`config.mk`:
```
export PLATFORM = ihp-sg13g2
export DESIGN_NAME = video_rx_sync
export DESIGN_NICKNAME = d
export VERILOG_FILES = /design/src/rtl/video_rx_sync.sv
export SDC_FILE = /design/constraint.sdc
export NUM_CORES = 1
export LEC_CHECK = 0
export ABC_CLOCK_PERIOD_IN_PS = 3400
export BUFFER_PORTS_ARGS = -buffer_cell sg13g2_buf_4
export CAP_MARGIN = 40
export CORE_MARGIN = 17
export CORE_UTILIZATION = 50
export CTS_CLUSTER_DIAMETER = 200
export DETAILED_ROUTE_END_ITERATION = 16
export GPL_TIMING_DRIVEN = 1
export HOLD_SLACK_MARGIN = 0.02
export PLACE_DENSITY = 0.72
export RECOVER_POWER = 50
export REMOVE_ABC_BUFFERS = 1
export SETUP_SLACK_MARGIN = 0.05
export SLEW_MARGIN = 20
export SYNTH_ARGS = -nofsm -noshare
export SYNTH_HDL_FRONTEND = slang
export SYNTH_SLANG_ARGS = --single-unit
```
`constraint.sdc`:
```
create_clock -name pixel_clk -period 3.4 [get_ports pixel_clk]
set_input_delay 0.34 -clock pixel_clk [delete_from_list [all_inputs] [get_ports pixel_clk]]
set_output_delay 0.34 -clock pixel_clk [all_outputs]
set_load 0.05 [all_outputs]
```
`src/rtl/video_rx_sync.sv`:
```
// ============================================================================
// Module   : video_rx_sync
// Purpose  : Sink-side video timing checker. Recovers pixel coordinates and
//            frame/line markers from HS/VS/BLANK/RGB and declares lock.
//            Optional checksum output: define VIDEO_RX_CHECKSUM_EN.
// Revision : 1.0  initial release
// ============================================================================
`timescale 1ns/1ps
`default_nettype none

module video_rx_sync #(
    parameter int HDISP       = 800,
    parameter int VDISP       = 480,
    parameter int LOCK_FRAMES = 2
) (
    input  logic                      pixel_clk,
    input  logic                      pixel_rst,
    input  logic                      vid_hs,
    input  logic                      vid_vs,
    input  logic                      vid_blank,
    input  logic [23:0]               vid_rgb,
    output logic                      pix_valid,
    output logic [$clog2(HDISP)-1:0]  pix_x,
    output logic [$clog2(VDISP)-1:0]  pix_y,
    output logic [23:0]               pix_rgb,
    output logic                      pix_sof,
    output logic                      pix_eol,
    output logic                      locked,
    output logic                      err_h,
    output logic                      err_v,
`ifdef VIDEO_RX_CHECKSUM_EN
    output logic [15:0]               frame_crc,
    output logic                      crc_valid,
`endif
    output logic [15:0]               frame_cnt
);

    localparam int c_XW  = $clog2(HDISP);
    localparam int c_YW  = $clog2(VDISP);
    localparam int c_HCW = $clog2(HDISP + 1);
    localparam int c_VCW = $clog2(VDISP + 1);
    localparam int c_GW  = $clog2(LOCK_FRAMES + 1);
    localparam logic [c_HCW-1:0] c_HMAX  = c_HCW'(HDISP);
    localparam logic [c_HCW-1:0] c_HLAST = c_HCW'(HDISP - 1);
    localparam logic [c_VCW-1:0] c_VMAX  = c_VCW'(VDISP);
    localparam logic [c_VCW-1:0] c_VLAST = c_VCW'(VDISP - 1);
    localparam logic [c_GW-1:0]  c_GLAST = c_GW'(LOCK_FRAMES - 1);

    typedef enum logic [1:0] {
        S_SEARCH = 2'd0,
        S_SYNC   = 2'd1,
        S_LOCKED = 2'd2
    } state_t;

    state_t            r_state, w_state_nxt;
    logic [c_GW-1:0]   r_good, w_good_nxt;

    logic              r_vs, r_vs_d, r_blank, r_blank_d;
    logic [23:0]       r_rgb;
    logic [c_HCW-1:0]  r_hcnt;
    logic              r_hovf;
    logic [c_VCW-1:0]  r_vcnt;
    logic              r_vovf;
    logic              r_herr_seen;

    logic              w_blank_rise, w_blank_fall, w_vs_fall;
    logic [c_HCW-1:0]  w_hidx, w_hidx_c;
    logic [c_VCW-1:0]  w_vcnt_c;
    logic              w_err_h, w_vcnt_bad, w_frame_bad, w_valid;

    // HS carries nothing the checker needs; line timing is taken from blank.
    logic              w_unused_hs;
    assign w_unused_hs = vid_hs;

    assign w_blank_rise = r_blank & ~r_blank_d;
    assign w_blank_fall = ~r_blank & r_blank_d;
    assign w_vs_fall    = ~r_vs & r_vs_d;

    assign w_hidx      = w_blank_rise ? '0 : r_hcnt;
    assign w_hidx_c    = (w_hidx > c_HLAST) ? c_HLAST : w_hidx;
    assign w_vcnt_c    = (r_vcnt > c_VLAST) ? c_VLAST : r_vcnt;
    assign w_err_h     = w_blank_fall & (r_hovf | (r_hcnt != c_HMAX));
    assign w_vcnt_bad  = r_vovf | (r_vcnt != c_VMAX);
    assign w_frame_bad = w_vcnt_bad | r_herr_seen | w_err_h;
    assign w_valid     = (r_state == S_LOCKED) & r_blank &
                         (w_hidx != c_HMAX) & (r_vcnt != c_VMAX);

    assign locked = (r_state == S_LOCKED);

    always_ff @(posedge pixel_clk or posedge pixel_rst) begin
        if (pixel_rst) begin
            r_vs        <= 1'b0;
            r_vs_d      <= 1'b0;
            r_blank     <= 1'b0;
            r_blank_d   <= 1'b0;
            r_rgb       <= '0;
            r_hcnt      <= '0;
            r_hovf      <= 1'b0;
            r_vcnt      <= '0;
            r_vovf      <= 1'b0;
            r_herr_seen <= 1'b0;
        end else begin
            r_vs      <= vid_vs;
            r_vs_d    <= r_vs;
            r_blank   <= vid_blank;
            r_blank_d <= r_blank;
            r_rgb     <= vid_rgb;
            // Saturate at HDISP; the overflow flag keeps long lines failing.
            if (r_blank) begin
                r_hovf <= (r_hovf & ~w_blank_rise) | (w_hidx == c_HMAX);
                if (w_hidx != c_HMAX)
                    r_hcnt <= w_hidx + 1'b1;
            end
            if (w_vs_fall) begin
                r_vcnt <= '0;
                r_vovf <= 1'b0;
            end else if (w_blank_fall && !w_err_h) begin
                if (r_vcnt == c_VMAX)
                    r_vovf <= 1'b1;
                else
                    r_vcnt <= r_vcnt + 1'b1;
            end
            if (w_vs_fall)
                r_herr_seen <= 1'b0;
            else if (w_err_h)
                r_herr_seen <= 1'b1;
        end
    end

    always_ff @(posedge pixel_clk or posedge pixel_rst) begin
        if (pixel_rst) begin
            r_state <= S_SEARCH;
            r_good  <= '0;
        end else begin
            r_state <= w_state_nxt;
            r_good  <= w_good_nxt;
        end
    end

    always_comb begin
        w_state_nxt = r_state;
        w_good_nxt  = r_good;
        case (r_state)
            S_SEARCH: begin
                if (w_vs_fall) begin
                    w_state_nxt = S_SYNC;
                    w_good_nxt  = '0;
                end
            end
            S_SYNC: begin
                if (w_vs_fall) begin
                    if (w_frame_bad) begin
                        w_good_nxt = '0;
                    end else if (r_good == c_GLAST) begin
                        w_state_nxt = S_LOCKED;
                        w_good_nxt  = '0;
                    end else begin
                        w_good_nxt = r_good + 1'b1;
                    end
                end
            end
            S_LOCKED: begin
                if (w_err_h || (w_vs_fall && w_frame_bad)) begin
                    w_state_nxt = S_SYNC;
                    w_good_nxt  = '0;
                end
            end
            default: begin
                w_state_nxt = S_SEARCH;
                w_good_nxt  = '0;
            end
        endcase
    end

    always_ff @(posedge pixel_clk or posedge pixel_rst) begin
        if (pixel_rst) begin
            pix_valid <= 1'b0;
            pix_x     <= '0;
            pix_y     <= '0;
            pix_rgb   <= '0;
            pix_sof   <= 1'b0;
            pix_eol   <= 1'b0;
            err_h     <= 1'b0;
            err_v     <= 1'b0;
            frame_cnt <= '0;
        end else begin
            pix_valid <= w_valid;
            pix_x     <= w_hidx_c[c_XW-1:0];
            pix_y     <= w_vcnt_c[c_YW-1:0];
            if (w_valid)
                pix_rgb <= r_rgb;
            pix_sof   <= w_valid & (w_hidx == '0) & (r_vcnt == '0);
            pix_eol   <= w_valid & (w_hidx == c_HLAST);
            err_h     <= w_err_h;
            err_v     <= w_vs_fall & (r_state != S_SEARCH) & w_vcnt_bad;
            if (w_vs_fall && (r_state == S_LOCKED) && !w_frame_bad)
                frame_cnt <= frame_cnt + 16'd1;
        end
    end

`ifdef VIDEO_RX_CHECKSUM_EN
    // CRC-16-CCITT, MSB first, bytes R then G then B.
    function automatic logic [15:0] f_crc24(input logic [15:0] crc, input logic [23:0] d);
        logic [15:0] c;
        c = crc;
        for (int i = 23; i >= 0; i--) begin
            if (c[15] ^ d[i])
                c = {c[14:0], 1'b0} ^ 16'h1021;
            else
                c = {c[14:0], 1'b0};
        end
        return c;
    endfunction

    logic [15:0] r_crc;
    logic [15:0] w_crc_run;

    assign w_crc_run = w_valid ? f_crc24(r_crc, r_rgb) : r_crc;

    always_ff @(posedge pixel_clk or posedge pixel_rst) begin
        if (pixel_rst) begin
            r_crc     <= 16'hFFFF;
            frame_crc <= '0;
            crc_valid <= 1'b0;
        end else begin
            crc_valid <= 1'b0;
            if (w_vs_fall) begin
                r_crc <= 16'hFFFF;
                if (r_state == S_LOCKED) begin
                    frame_crc <= w_crc_run;
                    crc_valid <= 1'b1;
                end
            end else begin
                r_crc <= w_crc_run;
            end
        end
    end
`else
    // Checksum disabled: no CRC state or ports.
`endif

endmodule

`default_nettype wire

```
## Yosys cells after proc, flatten, opt, wreduce, memory -nomap -nowiden

Cells that the tools add are included.

| storage, ports and cells | value |
|---|---|
| output and inout port bits | 65 |
| bits in registers | 118 |
| logic and storage cells | 106 |
| input port bits | 29 |

| operators by class | value |
|---|---|
| add/sub/neg operators | 4 |
| order comparisons | 2 |
| bitwise operators | 22 |
| reduce and logical (&&, ||, !) cells | 19 |
| multiplexer cells | 23 |
| equality and inequality tests | 15 |

Operator list:

| cell | number |
|---|---|
| $mux W9 | 4 |
| $eq A10 B10 Y1 const B | 2 |
| $mux W10 | 2 |
| $mux W2 | 10 |
| $ne A10 B10 Y1 const B | 2 |
| $add A16 B1 Y16 const B | 1 |
| $and A1 B1 Y1 | 13 |
| $pmux W2 S3 | 2 |
| $add A10 B1 Y10 const B | 1 |
| $gt A10 B10 Y1 const B | 1 |
| $logic_not A10 Y1 | 1 |
| $ne A2 B2 Y1 const B | 5 |
| $add A9 B1 Y9 const B | 1 |
| $eq A9 B9 Y1 const B | 1 |
| $gt A9 B9 Y1 const B | 1 |
| $logic_not A9 Y1 | 1 |
| $ne A9 B9 Y1 const B | 1 |
| $reduce_bool A2 Y1 | 4 |
| $reduce_and A2 Y1 | 3 |
| $mux W1 | 5 |
| $or A1 B1 Y1 | 5 |
| $reduce_and A5 Y1 | 1 |
| $eq A2 B1 Y1 const B | 2 |
| $logic_and A1 B1 Y1 | 4 |
| other kinds (8) | 12 |

## Logic depth before layout (Yosys ltp)

Gate-level depths: netlist of the first run.

| logic depth | value |
|---|---|
| word-level depth | 8 |
| gate-level depth with buffers | 7 |
| mapped depth without buffers | 5 |

## Worst setup path before layout of the first run

Ideal clock, no wire load.

| timing | value |
|---|---|
| path type | reg2reg |
| start | register r_hcnt[0] |
| end | register pix_rgb[0] |
| data required time | 3.277 ns |
| setup slack | 2.110 ns |
| period minus slack after synthesis | 1.290 ns |
| stages on the path, launching flop included | 8 |
| buffers on the path | 2 |
| arrival time | 1.167 ns |
| library setup time | 0.123 ns |
| path through | dfrbpq_1 or4_1 nor3_1 a21oi_2 nand3b_1 buf_8 buf_8 mux2_1 |

| on the way | value |
|---|---|
| word-level cells in the longest chain between the ends | 4 |

RTL lines:

| item | RTL line | text |
|---|---|---|
| start, declared | 60 | `logic [c_HCW-1:0] r_hcnt;` |
| start signal, assigned | 112 | `r_hcnt <= w_hidx + 1'b1;` |
| $mux W10 | 79 | `assign w_hidx = w_blank_rise ? '0 : r_hcnt;` |
| $ne A10 B10 Y1 | 86 | `(w_hidx != c_HMAX) & (r_vcnt != c_VMAX);` |
| $and A1 B1 Y1 | 85 | `assign w_valid = (r_state == S_LOCKED) & r_blank &` |
| $and A1 B1 Y1 | 86 |  |
| end signal, assigned | 191 | `pix_rgb <= r_rgb;` |
| end, declared | 25 | `output logic [23:0] pix_rgb,` |

Every way passes these cells.
A chain may end at the register's enable or synchronous reset.

## Worst setup path after layout of the first run

| timing | value |
|---|---|
| start | register r_hcnt[0] |
| end | register pix_rgb[11] |

Same word-level chain as after synthesis.

==> flow_summary.toml, run 1 <==
[yosys]
yosysTopAreaCellShare = 0.6803
netlist_instances = 361
synth_area_leaders = "dfrbpq_1, mux2_1, xnor2_1"
syn_area_per_cell_um2 = 23.54
synth_commonest_cells = "dfrbpq_1, mux2_1, and2_1, nor2_1"
ys_warn_count = 1
synth_cell_types = 34
synth-seq-cells = 118
yosysMostFrequentCell = "dfrbpq_1"
ys.flop_type = "dfrbpq_1"
ys_seq_area_frac = 0.6803
synth_top_cell_by_area = "dfrbpq_1"
syn-cell-area_mm2 = 0.008497

[hold_path]
hold_path.class = "reg2reg"

[power_and_ir_drop]
cellPowerDensity_mw_per_mm2 = 280.5
ir_drop_uv = 4512
power_mw = 3.140
leakage_nw = 405.2

[placement]
place_area_mm2 = 0.009901
preCtsSetupSlack_ns = 1.467
placed_cells = 470
portBuffers = 92
hpwl_um = 9873
gp_congestion = 0.4819

[worst_setup_path]
worstPathRequired_ns = 3.71
path_class = "reg2reg"
cp-start-kind = "flop"
arrival_ns = 2.23
endpoint_kind = "flop"
path_max_fanout = 8

[timing]
rsz0062_at_grt = "false"
clock.fmax_mhz = 520.6
slew_violations = 0
fin_worst_skew_ns = 0.009441
maxSlewHeadroom = 0.8234
timing.final.crit_period_ns = 1.921
setup_ws_ns = 1.479
worst-slew-pin-transition_ns = 0.4429
finalHoldViolCount = 0
tns_ns = 0
fin_crit_sh = 0.5650
drv_fanout = 1
whs_ns = 0.2196
setup_viol = 0

[clock_network]
worstSkewPairLatency_ns = 0.43
ctsResizeCount = 0
root_buffer = "buf_4"
cts_setup_buffers = 0
clk_path_buf_depth = 3
htreeDepth = 5
clock_sinks = 118
cts_tree = "done"
cts_buffers = 49
clk_pin_slew_ns = 0.03
cts_hold_buf = 26

[cells_and_area]
fillCellCount = 709
n_antenna_cell = 0
synthToLayoutAreaGrowth_pct = 31.73
utilization = 0.6898
drive_above_1_share = 0.2126
final_cell_count_no_fill = 555
final_nets = 576
fin_area_mm2 = 0.01119

[drt]
postRouteWirelength_um = 14670
drc_errors = 0
drt_iter0_drc = 186
drt_pass1_iterations = 4
ant_nets = 0
vias = 3232
avgViaCountPerCell = 5.823
wire_per_inst_um = 26.43

[global_routing]
grt_usage = 0.07624
grt_overflow = 0
grt_max_degree = 17
antenna_found_initial = 0
grt_pass1_vias = 3475
grt_pass1_wl_um = 23390

[die]
fp.dieW_um = 164.4
coreArea_mm2 = 0.01623
ios = 94
fp-row-count = 33
design.die.area_mm2 = 0.02701
initial_core_util = 0.5236
die_h_um = 164.4
nWellTaps = 0

[run_status]
status = "finished with violations"
violations = "max-fanout violations"

[run]
drv_cap = 0
## path summary, 6_finish.rpt
check | startpoint | to | slack [ns] | depth (start not counted)
min | r_vs$_DFF_PP0_ | r_vs_d$_DFF_PP0_ | 0.22 | 0
max in group asynchronous | pixel_rst | r_rgb[21]$_DFF_PP0_ | 2.05 | 6
max reg2reg | r_hcnt[0]$_DFFE_PP0P_ | pix_rgb[11]$_DFFE_PP0P_ | 1.48 | 7
min in group asynchronous | pixel_rst | pix_y[2]$_DFF_PP0_ | 0.37 | 2
max | r_hcnt[0]$_DFFE_PP0P_ | pix_rgb[11]$_DFFE_PP0P_ | 1.48 | 7
min reg2reg | r_vs$_DFF_PP0_ | r_vs_d$_DFF_PP0_ | 0.22 | 0
## flip-flops by register name, summed over array words and instances, names as in the netlist, 2 cells and up
register / flops
pix_rgb: 24
r_rgb: 24
frame_cnt: 16
pix_x: 10
r_hcnt: 10
pix_y: 9
r_vcnt: 9
r_good: 2
r_state: 2
## layout make-up
class	instances	area, um^2	share of cell area
Timing Repair Buffer	148	1934	0.1728
Inverter	10	54.43	0.004863
Clock inverter	10	54.43	0.004863
Sequential cell	118	5781	0.5165
Clock buffer	49	856.4	0.07651
Multi-Input combinational cell	220	2513	0.2245
## cell families (layout without fill, tap and decap cells)
group	after synthesis	count (layout)	share of synthesized area
DFF	118	118	0.6803
and+or+nand+nor	133	133	0.1537
buffers and inverters	23	217	0.02392
AOI/OAI and AO/OA	36	36	0.04463
muxes	24	24	0.05125
xor gates and xnor gates	27	27	0.04612
## routing by layer
metal   vias to the layer above  track usage  wire length (um)
Metal2                     1466       0.2006              8271
Metal3                       35       0.1141              6273
Metal5                        -            0                 0
Metal1                     1731            -                 -
Metal4                        0            0               125
## placed cells by master, fill, tap and decap left out, drive strengths merged, types with 4 or more instances in the layout
master	Yosys	layout
nand2	17	17
o21ai	11	11
and4	7	7
a21oi	14	14
nand2b	10	10
nand4	10	10
nor3	6	6
dfrbpq	118	118
buf	13	144
nand3	16	16
and3	4	4
inv	10	20
xor2	12	12
dlygate4sd3	0	26
xnor2	15	15
or4	4	4
and2	21	21
a21o	10	10
nor2	20	20
mux2	24	24
dlygate4sd2	0	27
nor4	8	8
## critical path, stage by stage (launching register included)
cell	delay [ns]
dfrbpq_1	0.24
or4_1	0.28
nor3_1	0.21
a21oi_2	0.15
nand3b_1	0.22
buf_1	0.22
buf_1	0.25
mux2_1	0.22
## power by group
part           internal, mW  switching (mW)
Clock                 0.706           0.415
Sequential             1.90          0.0117
Combinational        0.0512          0.0578
Total                  2.66           0.484
Power figures use the tool's default switching activity.
==> run 2: changes to the inputs <==
Settings changed: ABC_CLOCK_PERIOD_IN_PS 3400 to 1800.
Clock period 3.4 ns to 1.8 ns, I/O delays scaled along.
==> flow_summary.toml, run 2 (synthesis gave the netlist of run 1 again) <==
[global_routing]
grt_max_degree = 17
antenna_found_initial = 0
grt_pass1_vias = 3545
grt_usage = 0.07609
grt_pass1_wl_um = 23560
grt_overflow = 0

[timing]
drv_fanout = 1
setup_ws_ns = 0.1689
setup_viol = 0
slew_violations = 0
worst-slew-pin-transition_ns = 0.3881
finalHoldViolCount = 0
timing.final.crit_period_ns = 1.631
rsz0062_at_grt = "false"
fin_crit_sh = 0.9062
clock.fmax_mhz = 613.1
maxSlewHeadroom = 0.8452
fin_worst_skew_ns = 0.009552

[drt]
ant_nets = 0
drt_pass1_iterations = 4
wl_metal4_um = 111
wire_per_inst_um = 26.13
drt_iter0_drc = 191
wl_metal2_um = 8116
wl_metal3_um = 6482
postRouteWirelength_um = 14710
drc_errors = 0
vias = 3313
avgViaCountPerCell = 5.885

[die]
initial_core_util = 0.5236
design.die.area_mm2 = 0.02701
coreArea_mm2 = 0.01623
ios = 94
die_h_um = 164.4
fp-row-count = 33
nWellTaps = 0
fp.dieW_um = 164.4

[worst_setup_path]
r2r_cells = 6
r2r_start = "r_hcnt[0]$_DFFE_PP0P_"
r2r_setup_slack_ns = 0.17
critPathSlowestCell = "or4_1"
cp-start-kind = "flop"
critical_path.max_stage_delay_ns = 0.27
r2r-end = "pix_rgb[15]$_DFFE_PP0P_"
endpoint_kind = "flop"
path_buf_inv = 1
crit_chain = "or4_1 -> nor3_1 -> a21oi_2 -> nand3b_1 -> buf_1 -> mux2_1"
path_class = "reg2reg"
worstPathRequired_ns = 2.10
path_max_fanout = 8
arrival_ns = 1.93
cp_top_family = "simple AND/OR/NAND/NOR gates"

[power_and_ir_drop]
leakage_nw = 402.7
ir_drop_uv = 5024
cellPowerDensity_mw_per_mm2 = 525.3

[clock_network]
worstSkewPairLatency_ns = 0.42
cts_tree = "done"
htreeDepth = 5
cts_setup_buffers = 0
root_buffer = "buf_4"
cts_buffers = 49
clk_pin_slew_ns = 0.03
clock_sinks = 118
clk_path_buf_depth = 3

[hold_path]
worstHoldPathCells = 0
hold_path.class = "reg2reg"
holdPathEnd = "r_blank_d$_DFF_PP0_"
min_from = "r_blank$_DFF_PP0_"

[placement]
hpwl_um = 10190
portBuffers = 92
placed_cells = 478
preCtsSetupSlack_ns = 0.1832
gp_congestion = 0.4812

[cells_and_area]
layout_commonest_cell = "dfrbpq_1"
top_regs = "pix_rgb (24), r_rgb (24), frame_cnt (16)"
synthToLayoutAreaGrowth_pct = 32.97
drive_above_1_share = 0.2238
final_nets = 584
final_cell_count_no_fill = 563
n_antenna_cell = 0
final_cell_mix = "dfrbpq_1, buf_4, buf_1"

[run_status]
violations = "max-fanout violations"
status = "finished with violations"

[run]
drv_cap = 0
[run 2: report_power, final]
part	switching (mW)	internal [mW]
clock network	0.785	1.33
logic	0.110	0.100
registers	0.0218	3.58
total	0.917	5.02
[run 2: stage by stage]
step / hold WS [ns] / setup TNS, ns / utilization / cell area [um^2] / total power [mW]
floorplan: 0.2005 / -73.90 / - / 8348 / 3.751
global placement: 0.2044 / 0 / 0.6143 / 9968 / 3.821
detailed placement: 0.2046 / 0 / 0.6143 / 9968 / 3.825
CTS: 0.1698 / 0 / 0.6966 / 11300 / 5.959
global route: 0.2255 / 0 / 0.6963 / 11300 / 6.125
finish: 0.2126 / 0 / 0.6963 / 11300 / 5.935
[run 2: what timing repair did]
item | CTS | global route
endpoints found under the hold margin | 26 | 0
resized for setup | 0 | 0
hold buffers | 26 | 0
[run 2: final cells by class]
type                    count  area (um^2)
flip-flops and latches    118         5781
fillers                   685         4928
multi-input cells         220         2513
repair buffers            156         2039
clock buffers              49        856.4
clock inverters            10        54.43
inverters                  10        54.43
[run 2: worst max-delay path by stage]
stage          slack (ns)  depth (start not counted)                 endpoint             startpoint
6_report             0.17                          6  pix_rgb[15]$_DFFE_PP0P_  r_hcnt[0]$_DFFE_PP0P_
5_1_grt              0.05                          6  pix_rgb[15]$_DFFE_PP0P_  r_hcnt[0]$_DFFE_PP0P_
4_1_cts              0.18                          6  pix_rgb[15]$_DFFE_PP0P_  r_hcnt[0]$_DFFE_PP0P_
3_5_place_dp         0.18                          6  pix_rgb[15]$_DFFE_PP0P_  r_hcnt[0]$_DFFE_PP0P_
3_3_place_gp         0.17                          6   pix_rgb[3]$_DFFE_PP0P_  r_hcnt[0]$_DFFE_PP0P_
2_1_floorplan       -0.61                          1          err_h$_DFF_PP0_              pixel_rst
[run 2: layer usage]
| metal | global-route usage | part of all wire | vias to the layer above |
|---|---|---|---|
| Metal2 | 0.1960 | 0.55 | 1535 |
| Metal3 | 0.1171 | 0.44 | 27 |
| Metal5 | 0 | 0 | - |
| Metal4 | 0 | 0.0075 | 0 |
| Metal1 | - | - | 1751 |
==> run 3: changes to the inputs <==
Settings changed: RECOVER_POWER 50 to unset.
==> flow_summary.toml, run 3 (synthesis gave the netlist of run 1 again) <==
[drt]
wl_metal2_um = 8011
wl_metal4_um = 195
drt_pass1_iterations = 4
postRouteWirelength_um = 14540
wl_metal3_um = 6311
vias = 3300
drc_errors = 0
wire_per_inst_um = 25.82
drt_iter0_drc = 180
avgViaCountPerCell = 5.861
ant_nets = 0

[power_and_ir_drop]
leakage_nw = 406.9
cellPowerDensity_mw_per_mm2 = 524.8
ir_drop_uv = 5026

[timing]
slew_violations = 0
timing.final.crit_period_ns = 1.638
drv_fanout = 1
fin_worst_skew_ns = 0.008480
maxSlewHeadroom = 0.8441
setup_ws_ns = 0.1619
fin_crit_sh = 0.9101
finalHoldViolCount = 0
worst-slew-pin-transition_ns = 0.3909
clock.fmax_mhz = 610.5
rsz0062_at_grt = "false"
tns_ns = 0
setup_viol = 0

[cells_and_area]
final_cell_count_no_fill = 563
final_nets = 584
layout_commonest_cell = "buf_4"
final_cell_mix = "buf_4, dfrbpq_1, buf_1"
fillCellCount = 683
top_regs = "pix_rgb (24), r_rgb (24), frame_cnt (16)"
drive_above_1_share = 0.2771
utilization = 0.6966
synthToLayoutAreaGrowth_pct = 33.03
n_antenna_cell = 0
fin_area_mm2 = 0.01130

[die]
nWellTaps = 0
fp.dieW_um = 164.4
initial_core_util = 0.5236
design.die.area_mm2 = 0.02701
die_h_um = 164.4
fp-row-count = 33
ios = 94
coreArea_mm2 = 0.01623

[clock_network]
htreeDepth = 5
root_buffer = "buf_4"
clk_path_buf_depth = 3
cts_tree = "done"
clock_sinks = 118
worstSkewPairLatency_ns = 0.42
cts_setup_buffers = 0
cts_buffers = 49
clk_pin_slew_ns = 0.04

[placement]
preCtsSetupSlack_ns = 0.1832
gp_congestion = 0.4812
hpwl_um = 10190
portBuffers = 92
place_area_mm2 = 0.009968
placed_cells = 478

[worst_setup_path]
endpoint_kind = "flop"
path_max_fanout = 8
cp-start-kind = "flop"
path_class = "reg2reg"
arrival_ns = 1.93
worstPathRequired_ns = 2.09

[global_routing]
grt_pass1_vias = 3545
grt_pass1_wl_um = 23560
antenna_found_initial = 0
grt_max_degree = 17
grt_usage = 0.07609
grt_overflow = 0

[run]
drv_cap = 0

[run_status]
status = "finished with violations"
violations = "max-fanout violations"

[hold_path]
hold_path.class = "in2async"
[run 3: worst paths after layout]
check                                               end             startpoint  depth (start not counted)  slack (ns)
worst max register to register  pix_rgb[15]$_DFFE_PP0P_  r_hcnt[0]$_DFFE_PP0P_                          6        0.16
worst min-delay path              r_vcnt[2]$_DFFE_PP0P_              pixel_rst                          3        0.19
worst min register to register      r_blank_d$_DFF_PP0_      r_blank$_DFF_PP0_                          0        0.21
min in group pixel_clk              r_blank_d$_DFF_PP0_      r_blank$_DFF_PP0_                          0        0.21
max in group asynchronous         r_vcnt[6]$_DFFE_PP0P_              pixel_rst                          5        1.14
worst max-delay path            pix_rgb[15]$_DFFE_PP0P_  r_hcnt[0]$_DFFE_PP0P_                          6        0.16
[run 3: metal layers]
metal   GRT usage  vias up  part of all wire
Metal2     0.1960     1504              0.55
Metal1          -     1749                 -
Metal4          0        2             0.013
Metal5          0        -            0.0014
Metal3     0.1171       45              0.43
[run 3: through the flow]
step	total power, mW	hold slack [ns]
5_1_grt	6.133	0.1896
3_3_place_gp	3.821	0.2044
4_1_cts	5.959	0.1698
2_1_floorplan	3.751	0.2005
6_report	5.932	0.1862
3_5_place_dp	3.825	0.2046
[run 3: final cells by class]
cell class	instances	area [um^2]	share of cell area
Clock inverter	10	54.43	0.004815
Clock buffer	49	856.4	0.07576
Inverter	10	54.43	0.004815
Timing Repair Buffer	156	2045	0.1809
Sequential cell	118	5781	0.5114
Multi-Input combinational cell	220	2513	0.2223
[run 3: repair_timing]
action	in CTS	in global routing
gates resized for setup	0	0
endpoints found under the hold margin	26	0
hold buffers	26	0
[run 3: critical path, stage by stage (launching register included)]
cell	delay (ns)
dfrbpq_1	0.23
or4_1	0.27
nor3_1	0.20
a21oi_2	0.16
nand3b_1	0.21
buf_1	0.24
mux2_1	0.21
[run 3: where the power goes]
part / internal, mW / switching [mW]
sequential: 3.59 / 0.0215
clock: 1.33 / 0.776
combinational: 0.106 / 0.111
